===== src/rtl/serial_arith_pkg.sv =====
// Shared types and helpers for the bit-serial arithmetic blocks.
package serial_arith_pkg;

   // Sequencer states of the serial datapath.
   typedef enum logic [1:0] {
      IDLE = 2'd0,
      RUN  = 2'd1,
      DONE = 2'd2
   } state_t;

   // Ceiling log2, never less than 1, so a counter of this width reaches value-1.
   function automatic int clog2(input int value);
      int w;
      w = 0;
      while ((1 << w) < value) w++;
      return (w < 1) ? 1 : w;
   endfunction

endpackage


===== src/rtl/fa_cell.sv =====
// Combinational 1-bit full adder; the only arithmetic cell of the serial unit.
module fa_cell (
   input  logic a,
   input  logic b,
   input  logic c,
   output logic s,
   output logic co
);

   assign s  = a ^ b ^ c;
   assign co = (a & b) | (b & c) | (a & c);

endmodule


===== src/rtl/serial_addsub.sv =====
// Bit-serial adder/subtractor: WIDTH-bit operands processed LSB-first through
// one full-adder cell, with a start/busy/done handshake.
module serial_addsub
   import serial_arith_pkg::*;
#(
   parameter int WIDTH = 8
) (
   input  logic             clk,
   input  logic             rst_n,
   input  logic             start,
   input  logic             clear,
   input  logic             sub,
   input  logic             cin,
   input  logic [WIDTH-1:0] a,
   input  logic [WIDTH-1:0] b,
   output logic             busy,
   output logic             done,
   output logic [WIDTH-1:0] result,
   output logic             cout,
   output logic             ovf
);

   localparam int               CNT_W = clog2(WIDTH);
   localparam logic [CNT_W-1:0] LAST  = CNT_W'(WIDTH - 1);

   state_t           state;
   state_t           state_next;
   logic             accept;
   logic             last_step;
   logic [WIDTH-1:0] op_a;
   logic [WIDTH-1:0] op_b;
   logic [WIDTH-1:0] sum_sr;
   logic             carry;
   logic [CNT_W-1:0] cnt;
   logic             fa_s;
   logic             fa_co;
   logic             c_msb_in;

   fa_cell u_fa (
      .a  (op_a[0]),
      .b  (op_b[0]),
      .c  (carry),
      .s  (fa_s),
      .co (fa_co)
   );

   // On the final step the cell's carry-in is the carry into the MSB.
   assign c_msb_in = carry;

   assign busy = (state == RUN);
   assign done = (state == DONE);

   // Next-state decode: clear wins over everything, start is honoured only in IDLE/DONE.
   always_comb begin
      // NOTE: every output of this block gets a default first so no path leaves
      // a variable unassigned, which would otherwise infer a latch.
      state_next = state;
      accept     = 1'b0;
      last_step  = 1'b0;
      if (clear) begin
         state_next = IDLE;
      end else begin
         case (state)
            IDLE: begin
               if (start) begin
                  accept     = 1'b1;
                  state_next = RUN;
               end
            end
            RUN: begin
               if (cnt == LAST) begin
                  last_step  = 1'b1;
                  state_next = DONE;
               end
            end
            DONE: begin
               if (start) begin
                  accept     = 1'b1;
                  state_next = RUN;
               end else begin
                  state_next = IDLE;
               end
            end
            default: state_next = IDLE;
         endcase
      end
   end

   // State register.
   always_ff @(posedge clk or negedge rst_n) begin
      // NOTE: sequential state uses non-blocking assignments so every register
      // samples pre-edge values, independent of statement order.
      if (!rst_n) state <= IDLE;
      else        state <= state_next;
   end

   // Operand latch on accept, then one shift/add step per clock while running.
   always_ff @(posedge clk or negedge rst_n) begin
      if (!rst_n) begin
         op_a   <= '0;
         op_b   <= '0;
         carry  <= 1'b0;
         cnt    <= '0;
         sum_sr <= '0;
      end else if (accept) begin
         op_a  <= a;
         op_b  <= sub ? ~b : b;
         carry <= cin ^ sub;
         cnt   <= '0;
      end else if (state == RUN && !clear) begin
         op_a   <= op_a >> 1;
         op_b   <= op_b >> 1;
         carry  <= fa_co;
         cnt    <= cnt + CNT_W'(1);
         sum_sr <= {fa_s, sum_sr[WIDTH-1:1]};
      end
   end

   // Visible results change only when an operation completes.
   always_ff @(posedge clk or negedge rst_n) begin
      if (!rst_n) begin
         result <= '0;
         cout   <= 1'b0;
         ovf    <= 1'b0;
      end else if (last_step) begin
         result <= {fa_s, sum_sr[WIDTH-1:1]};
         cout   <= fa_co;
         ovf    <= c_msb_in ^ fa_co;
      end
   end

endmodule


===== config.mk =====
export PLATFORM = asap7
export DESIGN_NAME = serial_addsub
export DESIGN_NICKNAME = d
export VERILOG_FILES = /design/src/rtl/serial_arith_pkg.sv /design/src/rtl/fa_cell.sv /design/src/rtl/serial_addsub.sv
export SDC_FILE = /design/constraint.sdc
export NUM_CORES = 1
export LEC_CHECK = 0
export BUFFER_PORTS_ARGS = -buffer_cell BUFx2_ASAP7_75t_R
export CAP_MARGIN = 10
export CORE_UTILIZATION = 30
export CORNER = TC
export CTS_CLUSTER_DIAMETER = 40
export DETAILED_ROUTE_END_ITERATION = 10
export PLACE_DENSITY = 0.56
export SYNTH_ARGS = -nofsm -noshare
export SYNTH_HDL_FRONTEND = slang
export SYNTH_SLANG_ARGS = --single-unit

===== constraint.sdc =====
# times in ps, capacitances in fF
create_clock -name clk -period 435 [get_ports clk]
set_input_delay 130.5 -clock clk [delete_from_list [all_inputs] [get_ports clk]]
set_output_delay 130.5 -clock clk [all_outputs]
set_load 2 [all_outputs]

==> run summary <==
Worst Reg-to-Reg Cells: 4
Synthesized area divided by synthesized cell count: 0.165 µm²
Area of the core region: 89.8 µm²
Length of the first detailed-routing pass in iterations: 4
Worst-Skew Late Latency: 54 ps
Fin crit share: 81.6%
Yosys reg bits: 39
Worst Hold Path EP: op_b[6]$_DFFE_PN0P_
Cell Pwr Density: 7680 nW/µm²
Startpoint class of the critical path: flop
Status: complete, no violations
WHS Path Cells: 1
Count of filler cells inserted in the layout: 465
Starting Density: 30.6%
Endpoint kind of the worst setup timing path: output pin
Number of top-level pins: 34
Post-detailed-route DRC marker count: 0
Hold bufs inserted after CTS: 0
Required arrival time at the worst endpoint: 305 ps
Final critical-path setup slack: 79.9 ps
Top library cells by usage in the layout, fill and taps aside: 39 x DFFASRHQNx1, 39 x TIEHIx1, 38 x BUFx2
Clock input transition at the sequential cells of the worst setup and hold paths: 37 ps
Post-Syn Instances: 167
Via density per instance: 5.50
Crit-path max FO: 7
Maximum number of pins on one net before global-route repair: 40
Sequential share of the synthesized area: 53.7%
Total standard cell area after synthesis: 27.5 µm²
Transition time at the pin with the least slew margin: 173 ps
Fmax achieved: 2.82 GHz
VDD IR max: 1.73 mV
Worst hold path type: reg -> reg
Iteration-0 DRC count of the detailed router: 39
Type of the worst setup path: reg -> out
Setup Total Neg Slack: 0 ps
Die Area: 134 µm²
Post-CTS repair timing setup buffer count: 0
Y dimension of the die: 11.6 µm
HPWL after detailed placement: 347 µm
Worst slack after detailed placement: 100 ps
Post-CTS resize count: 0
Leakage component of the power: 0.0226 µW
Final-stage net count: 263
Slew HR: 46.0%
Remaining global-route overflow: 0
Global-route wire length before repair: 789 µm
Unrepaired setup endpoints after global routing: no
Final Hold Vio Count: 0
TritonCTS clock tree: built
Final number of setup-violating endpoints: 0
Diode insertion count for antenna repair: 0
Worst reg-to-reg setup slack: 158 ps
Synthesis-to-layout area growth: 23.3%
Final weighted congestion of routability-driven global placement: 0.517
Footprint of the multi-input gates: 11.1 µm²
Launching point of the worst reg2reg path: state[0]$_DFFE_PN0P_
CP Data Arrival Time: 225 ps
Storage element area: 14.8 µm²
Non-filler instance count after layout: 310
M3 global-route usage: 8.32%
TritonCTS buffer count: 5
Total of buffers placed on input and output ports: 33
CTS Sinks: 39
Tot GR Track Use: 4.57%
Fin crit period: 355 ps
Warnings, synthesis: 1
Hold_sp: op_b[6]$_DFFE_PN0P_
GR M2 Demand/Resource: 10.3%
Worst clock skew: 6.72 ps
Width of the die: 11.6 µm
Count of pins over their slew limit: 0
Number of placement rows: 35
Vias in the first global route: 1703
Final-layout worst hold slack: 53.9 ps
Post-placement cell count: 303
Post-synth cell types: 27
Total wirelength of the detailed-routed design: 462 µm
M4 Use GR: 1.81%
Number of antenna-violating nets in the routed design: 0
Number of H-tree branching levels: 2
Clock root buffer: BUFx2
Endpoint of the most critical register-to-register path: op_a[5]$_DFFE_PN0P_
Clk buf depth: 2
Ratio of cells with drive above 1 in the final layout: 35.0%
Vias after detailed routing: 1704
Routed wirelength normalized by instance count: 1.49 µm
MaxCap Viol Count: 0
Global route hottest layer: M2
==> critical path: stages, from the launching register on <==
cell         delay (ps)
DFFASRHQNx1          84
INVx1                25
AND2x2               33
BUFx2                26
==> Yosys cell counts <==
master	number	share of area [%]
AO22x1	3	1.4
TIEHIx1	1	0.16
AOI21x1	16	6.8
AO32x1	5	2.1
OR3x1	3	0.95
AO221x1	1	0.53
DFFASRHQNx1	39	54
AND2x2	21	6.7
OAI22x1	3	1.6
OAI21x1	7	3.0
INVx3	1	0.26
BUFx6f	1	0.53
FAx1	1	0.74
INVx1	23	3.7
NOR2x1	1	0.32
XNOR2x2	10	5.8
OA21x2	2	0.74
OR5x1	1	0.42
BUFx3	1	0.32
BUFx2	4	1.1
NAND2x2	1	0.53
XOR2x2	1	0.58
NAND2x1	3	0.95
OR4x2	1	0.42
AO21x1	7	2.2
AND3x1	4	1.3
OA22x2	6	3.2
==> cell families after synthesis <==
kind of cell / count (synthesis) / synth area share, %
compound gates: 50 / 21.6
xor+xnor: 11 / 6.41
fa+ha+maj: 1 / 0.742
buf+inv: 30 / 5.83
flops: 39 / 53.7
other cells: 1 / 0.159
simple gates: 35 / 11.6
==> where the power goes <==
part           internal, µW  switching [µW]  leakage [µW]
clock                  29.0            33.2      0.000887
sequential              121            18.3       0.00708
combinational          29.6            29.9        0.0147
total                   179            81.4        0.0226
==> routing by layer <==
layer  share of wire, %  vias up  routed length (µm)
M7                    0        -                   0
M6                    0        0                   0
M5                  6.7        0                  31
M4                  6.3       30                  29
M3                   47       71                 217
M2                   40      944                 184
M1                    -      659                   -
==> flip-flops by register name (all words and copies together) (netlist names) <==
register	count
op_a	8
op_b	8
result	8
sum_sr	7
cnt	3
state	2
c_msb_in	1
cout	1
ovf	1
==> through the flow <==
stage	cell area (µm²)	util, %	power (µW)
2_1_floorplan	29.2	-	189
3_3_place_gp	33.2	36.9	202
3_5_place_dp	33.2	36.9	203
4_1_cts	33.9	37.8	263
5_1_grt	33.9	37.8	271
6_report	33.9	37.8	261
==> how the worst max path moves through the flow <==
stage,start,end,slack (ps)
2_1_floorplan,start,op_b[1]$_DFFE_PN0P_,151
3_3_place_gp,clear,c_msb_in$_DFFE_PN0P_,103
3_5_place_dp,clear,c_msb_in$_DFFE_PN0P_,100
4_1_cts,state[0]$_DFFE_PN0P_,busy,80
5_1_grt,state[0]$_DFFE_PN0P_,busy,68
6_report,state[0]$_DFFE_PN0P_,busy,80
==> layout make-up <==
class                   count  area share, %
clock buffers               7           2.19
inverters                  24           3.18
multi-input cells          97           32.7
flip-flops and latches     39           43.6
well taps                  70           6.02
tie cells                  39           5.03
repair buffers             34           7.35
Power figures use the tool's default switching activity.
